<file path="config.mk">
export PLATFORM = ihp-sg13g2
export DESIGN_NAME = bless_inj_arb_flat
export DESIGN_NICKNAME = d
export VERILOG_FILES = /design/src/rtl/bless_inj_arb_pkg.sv /design/src/rtl/bless_inj_arb_if.sv /design/src/rtl/bless_inj_fifo.sv /design/src/rtl/bless_inj_arb.sv /design/src/flat_wrapper.sv
export SDC_FILE = /design/constraint.sdc
export NUM_CORES = 1
export LEC_CHECK = 0
export BUFFER_PORTS_ARGS = -buffer_cell sg13g2_buf_4
export CORE_MARGIN = 25
export CORE_UTILIZATION = 50
export CTS_BUF_LIST = sg13g2_buf_4
export CTS_CLUSTER_DIAMETER = 30
export DETAILED_ROUTE_END_ITERATION = 12
export HOLD_SLACK_MARGIN = 0.06
export PLACE_DENSITY = 0.7
export SETUP_SLACK_MARGIN = 0.2
export SLEW_MARGIN = 0
export SYNTH_ARGS = -nofsm -noshare
export SYNTH_HDL_FRONTEND = slang
export SYNTH_SLANG_ARGS = --single-unit
</file>
<file path="constraint.sdc">
create_clock -name clk -period 1.7 [get_ports clk]
set_clock_uncertainty 0.2 [all_clocks]
set_input_delay 0.34 -clock clk [delete_from_list [all_inputs] [get_ports clk]]
set_output_delay 0.34 -clock clk [all_outputs]
set_load 0.1 [all_outputs]
</file>
<file path="src/rtl/bless_inj_arb_pkg.sv">
// bless_inj_arb_pkg: flit widths, control valid-bit index and shared types for the BLESS injection arbiter
package bless_inj_arb_pkg;
  localparam int CONTROL_W = 22;
  localparam int DATA_W = 128;
  localparam int VALID_BIT = 21;
  typedef logic [CONTROL_W-1:0] control_t;
  typedef logic [DATA_W-1:0] data_t;
  typedef struct packed {
    control_t c;
    data_t d;
  } flit_t;
  localparam int FLIT_W = $bits(flit_t);
  typedef enum logic {GNT_REQ, GNT_RSP} gnt_e;
endpackage

</file>
<file path="src/rtl/bless_inj_arb_if.sv">
// bless_inj_arb_if: requester handshakes and router injection port of the BLESS injection arbiter
interface bless_inj_arb_if;
  import bless_inj_arb_pkg::*;
  logic req_valid;
  logic req_ready;
  control_t req_c;
  data_t req_d;
  logic rsp_valid;
  logic rsp_ready;
  control_t rsp_c;
  data_t rsp_d;
  logic port4_ready;
  control_t inj_c;
  data_t inj_d;
  logic starve;
  modport master (
    output req_valid, req_c, req_d, rsp_valid, rsp_c, rsp_d, port4_ready,
    input req_ready, rsp_ready, inj_c, inj_d, starve
  );
  modport slave (
    input req_valid, req_c, req_d, rsp_valid, rsp_c, rsp_d, port4_ready,
    output req_ready, rsp_ready, inj_c, inj_d, starve
  );
endinterface

</file>
<file path="src/rtl/bless_inj_fifo.sv">
// bless_inj_fifo: per-requester flit FIFO with wrap-bit pointers
module bless_inj_fifo #(
  parameter int DEPTH = 4,
  parameter int W = 150
) (
  input  logic         clk,
  input  logic         rst,
  input  logic         push,
  input  logic         pop,
  input  logic [W-1:0] din,
  output logic         full,
  output logic         empty,
  output logic [W-1:0] head
);
  localparam int AW = $clog2(DEPTH);
  logic [AW:0] wp_q, wp_d, rp_q, rp_d;
  logic [W-1:0] mem_q [DEPTH];
  logic [W-1:0] mem_d [DEPTH];
  assign full = (wp_q[AW-1:0] == rp_q[AW-1:0]) && (wp_q[AW] != rp_q[AW]);
  assign empty = wp_q == rp_q;
  assign head = mem_q[rp_q[AW-1:0]];
  // write the pushed flit at the tail and advance both pointers independently
  always_comb begin
    mem_d = mem_q;
    if (push) mem_d[wp_q[AW-1:0]] = din;
    wp_d = wp_q + {{AW{1'b0}}, push};
    rp_d = rp_q + {{AW{1'b0}}, pop};
  end
  // pointers reset to empty; storage needs no reset since empty masks it
  always_ff @(posedge clk) begin
    if (!rst) begin
      wp_q <= '0;
      rp_q <= '0;
    end else begin
      wp_q <= wp_d;
      rp_q <= rp_d;
    end
  end
  // flit storage
  always_ff @(posedge clk) begin
    mem_q <= mem_d;
  end
endmodule

</file>
<file path="src/rtl/bless_inj_arb.sv">
// bless_inj_arb: round-robin request/reply injection into BLESS router port 4; BLESS_INJ_STARVE_EN adds the starvation counter
module bless_inj_arb
  import bless_inj_arb_pkg::*;
#(
  parameter int DEPTH = 4,
  parameter int STARVE_LIMIT = 255
) (
  input logic clk,
  input logic rst,
  bless_inj_arb_if.slave bus
);
  logic req_full, req_empty, rsp_full, rsp_empty;
  logic req_push, rsp_push, req_pop, rsp_pop;
  logic pick_req, pick_rsp, stage_v, stage_free;
  flit_t req_head, rsp_head, stage_q, stage_d;
  gnt_e last_q, last_d;
  assign bus.req_ready = !req_full && rst;
  assign bus.rsp_ready = !rsp_full && rst;
  assign req_push = bus.req_valid && bus.req_ready && bus.req_c[VALID_BIT];
  assign rsp_push = bus.rsp_valid && bus.rsp_ready && bus.rsp_c[VALID_BIT];
  bless_inj_fifo #(.DEPTH(DEPTH), .W(FLIT_W)) u_req_fifo (
    .clk(clk), .rst(rst), .push(req_push), .pop(req_pop),
    .din({bus.req_c, bus.req_d}), .full(req_full), .empty(req_empty), .head(req_head)
  );
  bless_inj_fifo #(.DEPTH(DEPTH), .W(FLIT_W)) u_rsp_fifo (
    .clk(clk), .rst(rst), .push(rsp_push), .pop(rsp_pop),
    .din({bus.rsp_c, bus.rsp_d}), .full(rsp_full), .empty(rsp_empty), .head(rsp_head)
  );
  assign stage_v = stage_q.c[VALID_BIT];
  assign stage_free = !stage_v || bus.port4_ready;
  assign bus.inj_c = stage_q.c;
  assign bus.inj_d = stage_q.d;
  // pick a winner when the stage frees up; ties go to whoever was not granted last
  always_comb begin
    pick_rsp = !rsp_empty && (req_empty || last_q == GNT_REQ);
    pick_req = !req_empty && !pick_rsp;
    req_pop = stage_free && pick_req;
    rsp_pop = stage_free && pick_rsp;
    stage_d = !stage_free ? stage_q : pick_rsp ? rsp_head : pick_req ? req_head : '0;
    last_d = req_pop ? GNT_REQ : rsp_pop ? GNT_RSP : last_q;
  end
  // injection stage and last-grant pointer; reset favours request on the first tie
  always_ff @(posedge clk) begin
    if (!rst) begin
      stage_q <= '0;
      last_q <= GNT_RSP;
    end else begin
      stage_q <= stage_d;
      last_q <= last_d;
    end
  end
`ifdef BLESS_INJ_STARVE_EN
  logic [7:0] cnt_q, cnt_d;
  logic starve_q, starve_d;
  // count consecutive stalled cycles, saturating; any consumption clears it
  always_comb begin
    cnt_d = (stage_v && !bus.port4_ready) ? ((cnt_q == 8'(STARVE_LIMIT)) ? cnt_q : cnt_q + 8'd1) : 8'd0;
    starve_d = cnt_d == 8'(STARVE_LIMIT);
  end
  // starvation counter and registered flag
  always_ff @(posedge clk) begin
    if (!rst) begin
      cnt_q <= '0;
      starve_q <= 1'b0;
    end else begin
      cnt_q <= cnt_d;
      starve_q <= starve_d;
    end
  end
  assign bus.starve = starve_q;
`else
  assign bus.starve = 1'b0;
`endif
endmodule

</file>
<file path="src/flat_wrapper.sv">
// flat-port wrapper written by rule: the top's interface ports become plain ports
module bless_inj_arb_flat import bless_inj_arb_pkg::*;
#(
  parameter int DEPTH = 4,
  parameter int STARVE_LIMIT = 255
)
  (clk, rst, bus_req_valid, bus_req_c, bus_req_d, bus_rsp_valid, bus_rsp_c, bus_rsp_d, bus_port4_ready, bus_req_ready, bus_rsp_ready, bus_inj_c, bus_inj_d, bus_starve);
  bless_inj_arb_if bus_i ();
  input logic clk;
  input logic rst;
  input wire logic [$bits(bus_i.req_valid)-1:0] bus_req_valid;
  input wire logic [$bits(bus_i.req_c)-1:0] bus_req_c;
  input wire logic [$bits(bus_i.req_d)-1:0] bus_req_d;
  input wire logic [$bits(bus_i.rsp_valid)-1:0] bus_rsp_valid;
  input wire logic [$bits(bus_i.rsp_c)-1:0] bus_rsp_c;
  input wire logic [$bits(bus_i.rsp_d)-1:0] bus_rsp_d;
  input wire logic [$bits(bus_i.port4_ready)-1:0] bus_port4_ready;
  output wire logic [$bits(bus_i.req_ready)-1:0] bus_req_ready;
  output wire logic [$bits(bus_i.rsp_ready)-1:0] bus_rsp_ready;
  output wire logic [$bits(bus_i.inj_c)-1:0] bus_inj_c;
  output wire logic [$bits(bus_i.inj_d)-1:0] bus_inj_d;
  output wire logic [$bits(bus_i.starve)-1:0] bus_starve;
  assign bus_i.req_valid = bus_req_valid;
  assign bus_i.req_c = bus_req_c;
  assign bus_i.req_d = bus_req_d;
  assign bus_i.rsp_valid = bus_rsp_valid;
  assign bus_i.rsp_c = bus_rsp_c;
  assign bus_i.rsp_d = bus_rsp_d;
  assign bus_i.port4_ready = bus_port4_ready;
  assign bus_req_ready = bus_i.req_ready;
  assign bus_rsp_ready = bus_i.rsp_ready;
  assign bus_inj_c = bus_i.inj_c;
  assign bus_inj_d = bus_i.inj_d;
  assign bus_starve = bus_i.starve;
  bless_inj_arb #(.DEPTH(DEPTH), .STARVE_LIMIT(STARVE_LIMIT)) u_core (.clk(clk), .rst(rst), .bus(bus_i));
endmodule
</file>
==> flow_summary_export.csv, run 1 <==
group,metric,value,unit
logic_synthesis,synth_xor_area_frac,0.00198,
clock_tree,cts_root_buf,"buf_4",
outcome,violations,"max-fanout violations, negative setup slack",
route,wl,247000,um
floorplanning,ios,458,
grt,grt-ovfl-total,0,
logic_synthesis,synth_common_cells,"1363 x dfrbpq_1, 1192 x mux2_1, 300 x mux4_1",
timing,setup_viol,995,
route,wl_per_cell,33.7,um
route,drtIter0Drc,1922,
timing,maxSlewHeadroom,0.837,
logic_synthesis,synthMuxAreaShare,0.300,
flow_run,maxCapViolations,0,
power,powerDensity,679,nW/um^2
clock_tree,cts.sinks,1363,
placement,gp_congestion,0.516,
logic_synthesis,synth-compound-area-share,0.0215,
logic_synthesis,ys_seq_area_frac,0.607,
power,finalPower,107,mW
grt,grt_pass1_wl,349000,um
logic_synthesis,synth_comb_area_leader,"multiplexers",
setup_path,crit_arrival,2.64,ns
clock_tree,htreeDepth,6,
route,via_per_inst,5.52,
placement,port_buffers,456,
final_layout,stdcell_area,158000,um^2
logic_synthesis,syn_inst,3691,
final_layout,drive_gt1_frac,0.236,
placement,postPlaceCellArea,129000,um^2
grt,grt_max_degree,17,
timing,holdWs,0.0855,ns
power,power.leakage,5390,nW
floorplanning,core_area,218000,um^2
logic_synthesis,yosysMostFrequentCell,"dfrbpq_1",
setup_path,startpoint_type,"flip-flop",
timing,drv_fanout,1,
logic_synthesis,ys_warn_count,1,
clock_tree,cts.clk_slew.worst_paths,0.04,ns
route,drtAntennaViolNets,0,
worst_hold_path,hp-class,"flip-flop to flip-flop",
timing,postLayoutSetupSlackWorst,-0.557,ns
timing,fmax,443,MHz
floorplanning,fp.dieH,519,um
logic_synthesis,ys_seq_elements,1363,
route,drc,0,
route,vias,40600,
logic_synthesis,syn_area_per_cell,29.8,um^2
floorplanning,fp.dieArea,270000,um^2
setup_path,worstSetupEndpointType,"flip-flop",
setup_path,path_common_cell,"buf_1",
clock_tree,clk_latency,0.74,ns
setup_path,path_class,"flip-flop to flip-flop",
setup_path,critical_path.cell_chain,"xnor2_1 -> nand3b_1 -> buf_1 -> buf_1 -> buf_2 -> buf_1 -> buf_1 -> buf_1 -> buf_1 -> buf_1 -> buf_1 -> and3_2 -> and4_2 -> buf_16 -> buf_1 -> buf_8 -> buf_8 -> mux2_1",
outcome,status,"finished, violations left",
setup_path,cpPeakStageDelay,0.22,ns
grt,gr-usage-all-layers,0.111,
final_layout,multi_input_area,37900,um^2
timing,period_needed,2.26,ns
setup_path,cp.required,2.08,ns
setup_path,slowest_stage,"and4_2",
final_layout,fin_util,0.725,
clock_tree,cts_max_path_buffers,4,
floorplanning,die-width,519,um
timing,finalHoldViolCount,0,
placement,dp_hpwl,165000,um
timing,drv_slew,0,
logic_synthesis,synth_top_area_frac,0.607,
final_layout,seq_area,67000,um^2
timing,tightestPinTransition,0.409,ns
floorplanning,initial_core_util,0.505,
clock_tree,cts_tree,"built",
floorplanning,num_rows,123,
power,vdd_drop_max,0.0162,V
grt,antenna_found_initial,5,
grt,first_global_vias,44000,
final_layout,n_antenna_cell,0,
logic_synthesis,synth_area_leader_cell,"dfrbpq_1",
logic_synthesis,ys_types,33,
route,firstDrtPassIters,5,
final_layout,fillers,8158,
clock_tree,cts_buffers,477,
logic_synthesis,yosys.area_share.simple,0.0205,
timing,fin_crit_sh,1.33,
logic_synthesis,synthFlopType,"dfrbpq_1",
final_layout,syn_to_final_growth,43.4,%
logic_synthesis,synth_area_leaders,"dfrbpq_1 61%, mux2_1 20%, mux4_1 10%",
logic_synthesis,netlist_area,110000,um^2
final_layout,nNetsFinal,7321,
floorplanning,n_tap_cell,0,
timing,grt_setup_unrepaired,"yes",
setup_path,critPathMaxFanout,7,
placement,place_ws,-0.231,ns
state kept, by name, summed over array words and instances, names as in the netlist:
signal / flops
u_core.u_req_fifo.mem_q: 600
u_core.u_rsp_fifo.mem_q: 600
u_core.bus.inj_d: 128
u_core.bus.inj_c: 22
u_core.u_req_fifo.rp_q: 3
u_core.u_req_fifo.wp_q: 3
u_core.u_rsp_fifo.rp_q: 3
u_core.u_rsp_fifo.wp_q: 3
u_core.last_q: 1
path summary, 6_finish.rpt:
check                           slack (ns)  cells after the start                          from                            to
worst max-delay path                 -0.56                     18     u_core.u_req_fifo.rp_q[2]  u_core.u_req_fifo.mem_q[391]
worst min-delay path                  0.09                      1  u_core.u_rsp_fifo.mem_q[599]  u_core.u_rsp_fifo.mem_q[599]
worst max register to register       -0.56                     18     u_core.u_req_fifo.rp_q[2]  u_core.u_req_fifo.mem_q[391]
worst min register to register        0.09                      1  u_core.u_rsp_fifo.mem_q[599]  u_core.u_rsp_fifo.mem_q[599]
cells in the final DEF, fill, tap and decap left out, types with 3 or more instances in the layout:
cell           instances
or2_1                  7
buf_16               226
buf_2                 81
inv_4                 84
dfrbpq_2             143
xnor2_1               13
a221oi_1               4
o21ai_1               30
and3_2                 3
inv_2                102
a21o_1                 5
nand3_1                9
nor2_1                 9
a21oi_1               36
nor3_1                 3
and2_1                 4
tiehi               1363
inv_1                114
dfrbpq_1            1220
nand2_1              243
mux2_1              1192
buf_4                869
buf_8                215
nand2b_1               3
mux4_1               300
a22oi_1              150
dlygate4sd3_1        605
buf_1                290
nor2_2                 3
cells by family (layout without fill, tap and decap cells):
kind of cell | Yosys count | after routing
compound gates | 227 | 227
xor+xnor | 15 | 15
buf+inv | 298 | 2587
flops | 1363 | 1363
mux | 1492 | 1492
other cells | 2 | 1364
simple gates | 294 | 294
cell type report:
class,instances,share of cell area
timing repair buffer,1773,0.210
clock buffer,513,0.0472
clock inverter,292,0.0142
sequential,1363,0.425
tie,1364,0.0627
multi-input combinational,2028,0.240
inverter,9,0.000322
worst max-delay path: cells and delay by family, from the launching register on:
family	cells	cell delay, ns
XOR/XNOR	1	0.10
buffers and inverters	13	0.99
flip-flops	1	0.19
multiplexers	1	0.15
AND/OR/NAND/NOR	3	0.50
timing repair:
action                                  in CTS  in global routing
endpoints found under the hold margin     1260                  3
resized for setup                          507                177
hold buffers                               603                  2
setup buffers                              141                 78
pin swaps                                   52                140
endpoints found under the setup margin    1463               1493
power breakdown:
part,switching (mW),internal [mW]
Sequential,2.96,52.6
Clock,10.4,12.0
Combinational,12.9,16.3
per-stage QoR:
stage | instances | TNS, ns
floorplan | 5053 | 0
global placement | 5712 | -6.25
detailed placement | 5713 | -7.15
CTS | 7262 | -226.19
global route | 7342 | -485.52
finish | 7342 | -318.76
per-layer routing:
layer / wire length (um) / up-vias / global-route usage
Metal1: - / 20900 / -
Metal2: 135000 / 19000 / 0.267
Metal3: 108000 / 682 / 0.182
Metal4: 5080 / 8 / 0.00154
Metal5: 57 / - / 0
(Power assumes the default switching activity.)
==> inputs of run 2 (changes only) <==
--- a/config.mk
+++ b/config.mk
@@ -5,11 +5,10 @@
 export SDC_FILE = /design/constraint.sdc
 export NUM_CORES = 1
 export LEC_CHECK = 0
-export BUFFER_PORTS_ARGS = -buffer_cell sg13g2_buf_4
+export BUFFER_PORTS_ARGS = -buffer_cell sg13g2_buf_2
 export CORE_MARGIN = 25
 export CORE_UTILIZATION = 50
 export CTS_BUF_LIST = sg13g2_buf_4
-export CTS_CLUSTER_DIAMETER = 30
 export DETAILED_ROUTE_END_ITERATION = 12
 export HOLD_SLACK_MARGIN = 0.06
 export PLACE_DENSITY = 0.7
==> run 2 against run 1 <==
  * The flow still finishes with violations (max-fanout violations, negative setup slack)
  * Flip-flop and latch count did not move
  * Fmax rose by 6.6%
  * Clock-buffer cell count down 176
  * Non-clock buffer count down 86
  * Critical path type unchanged
  * Largest cell class unchanged
  * Highest routed layer unchanged
==> flow_summary_export.csv, run 2 (same netlist as run 1, synthesis figures left out) <==
group,metric,value,unit
outcome,status,"finished, violations left",
outcome,violations,"max-fanout violations, negative setup slack",
clock_tree,cts.clk_slew.worst_paths,0.05,ns
clock_tree,cts_buffers,320,
setup_path,r2r_cells,16,
floorplanning,ios,458,
final_layout,drive_gt1_frac,0.178,
floorplanning,fp.dieH,519,um
timing,maxSlewHeadroom,0.810,
floorplanning,n_tap_cell,0,
route,wl,228000,um
timing,finalHoldViolCount,0,
timing,holdWs,0.0824,ns
flow_run,maxCapViolations,0,
final_layout,n_antenna_cell,0,
setup_path,crit_arrival,2.44,ns
setup_path,r2r_slack,-0.42,ns
setup_path,startpoint,"u_core.u_req_fifo.rp_q[2]",
route,via_per_inst,5.54,
power,powerDensity,651,nW/um^2
setup_path,startpoint_type,"flip-flop",
final_layout,final_common_cell,"tiehi",
timing,setup_viol,877,
worst_hold_path,worstHoldStart,"u_core.bus.inj_d[10]",
grt,grt_max_degree,17,
timing,drv_fanout,1,
grt,gr-usage-all-layers,0.105,
floorplanning,fp.dieArea,270000,um^2
route,wl_per_cell,33.1,um
route,drtAntennaViolNets,0,
timing,fin_crit_sh,1.25,
clock_tree,cts_max_path_buffers,4,
route,drc,0,
setup_path,regToRegStartpoint,"u_core.u_req_fifo.rp_q[2]",
final_layout,nNetsFinal,7078,
final_layout,stdcell_area,146000,um^2
clock_tree,cts_tree,"built",
worst_hold_path,hp-class,"flip-flop to flip-flop",
timing,drv_slew,0,
route,vias,38200,
power,power.leakage,5770,nW
setup_path,cp.required,2.02,ns
floorplanning,core_area,218000,um^2
route,drtIter0Drc,1635,
timing,fmax,472,MHz
timing,tightestPinTransition,0.476,ns
placement,port_buffers,456,
final_layout,layout.cells.most_common_list,"1363 x tiehi, 1357 x dfrbpq_1, 1192 x mux2_1",
final_layout,fillers,9229,
timing,postLayoutSetupSlackWorst,-0.417,ns
placement,dp.cells,5736,
placement,dp_hpwl,168000,um
timing,fin_setup_tns,-230.84,ns
placement,place_ws,-0.314,ns
setup_path,reg2reg_to,"u_core.u_req_fifo.mem_q[387]",
floorplanning,die-width,519,um
grt,first_global_vias,42600,
timing,grt_setup_unrepaired,"yes",
setup_path,worstSetupEndpointType,"flip-flop",
grt,grt_pass1_wl,334000,um
floorplanning,initial_core_util,0.505,
placement,postPlaceCellArea,126000,um^2
final_layout,syn_to_final_growth,32.6,%
setup_path,path_class,"flip-flop to flip-flop",
floorplanning,num_rows,123,
clock_tree,cts.sinks,1363,
timing,period_needed,2.12,ns
grt,grt-ovfl-total,0,
route,firstDrtPassIters,5,
final_layout,final_cells,6893,
clock_tree,htreeDepth,6,
setup_path,critPathMaxFanout,8,
clock_tree,clk_latency,0.66,ns
clock_tree,cts_root_buf,"buf_4",
setup_path,crit_end,"u_core.u_req_fifo.mem_q[387]",
placement,gp_congestion,0.517,
grt,antenna_found_initial,2,
power,vdd_drop_max,0.0246,V
[run 2: cell types whose count changed in the layout (fill, tap and decap cells not counted), sizes merged]
cell	before	now
dlygate4sd3	605	620
buf	1681	1404
inv	301	114
[run 2: cell type report]
class	instances	area [um^2]	area share
clock inverter	105	601	0.00411
inverter	9	50.8	0.000348
tie	1364	9900	0.0678
multi-input combinational	2028	37900	0.260
timing repair buffer	1687	25900	0.177
sequential	1363	66800	0.457
clock buffer	337	4890	0.0335
[run 2: how the worst min path moves through the flow]
stage               slack, ns                      endpoint  cells after the start
floorplan                0.06  u_core.u_req_fifo.mem_q[599]                      1
global placement         0.07           u_core.bus.inj_d[0]                      2
detailed placement       0.07          u_core.bus.inj_c[19]                      2
CTS                      0.06  u_core.u_req_fifo.mem_q[185]                      3
global route             0.08         u_core.bus.inj_d[124]                      5
finish                   0.08          u_core.bus.inj_d[10]                      2
[run 2: worst max-delay path: stages, from the launching register on]
cell	delay (ns)
dfrbpq_2	0.20
xnor2_1	0.13
nand3b_1	0.13
buf_1	0.08
buf_1	0.07
buf_1	0.06
buf_1	0.06
buf_2	0.07
buf_2	0.06
buf_2	0.06
and3_2	0.14
and4_2	0.23
buf_16	0.11
buf_16	0.09
buf_8	0.08
buf_16	0.06
mux2_1	0.14
[run 2: timing repair]
item | CTS | global route
setup buffers | 34 | 61
endpoints found under the hold margin | 1229 | 28
hold buffers | 612 | 8
setup endpoints to repair | 1460 | 1509
pin swaps | 24 | 14
gates resized for setup | 90 | 181
[run 2: report_power, final]
part           internal, mW  switching (mW)  total (mW)
clock network          7.49            8.17        15.7
registers              52.4            2.49        54.8
logic                  12.5            12.1        24.6
[run 2: metrics by stage]
stage,util,power [mW]
CTS,0.656,94.6
finish,0.670,95.1
global placement,0.580,77.7
global route,0.670,98.3
floorplan,-,71.7
detailed placement,0.580,78.0
[run 2: layer usage]
layer / up-vias / wire [um] / global-route usage
Metal1: 20100 / - / -
Metal2: 17700 / 123000 / 0.252
Metal3: 343 / 103000 / 0.175
Metal4: 4 / 2680 / 0.00117
Metal5: - / 28 / 0
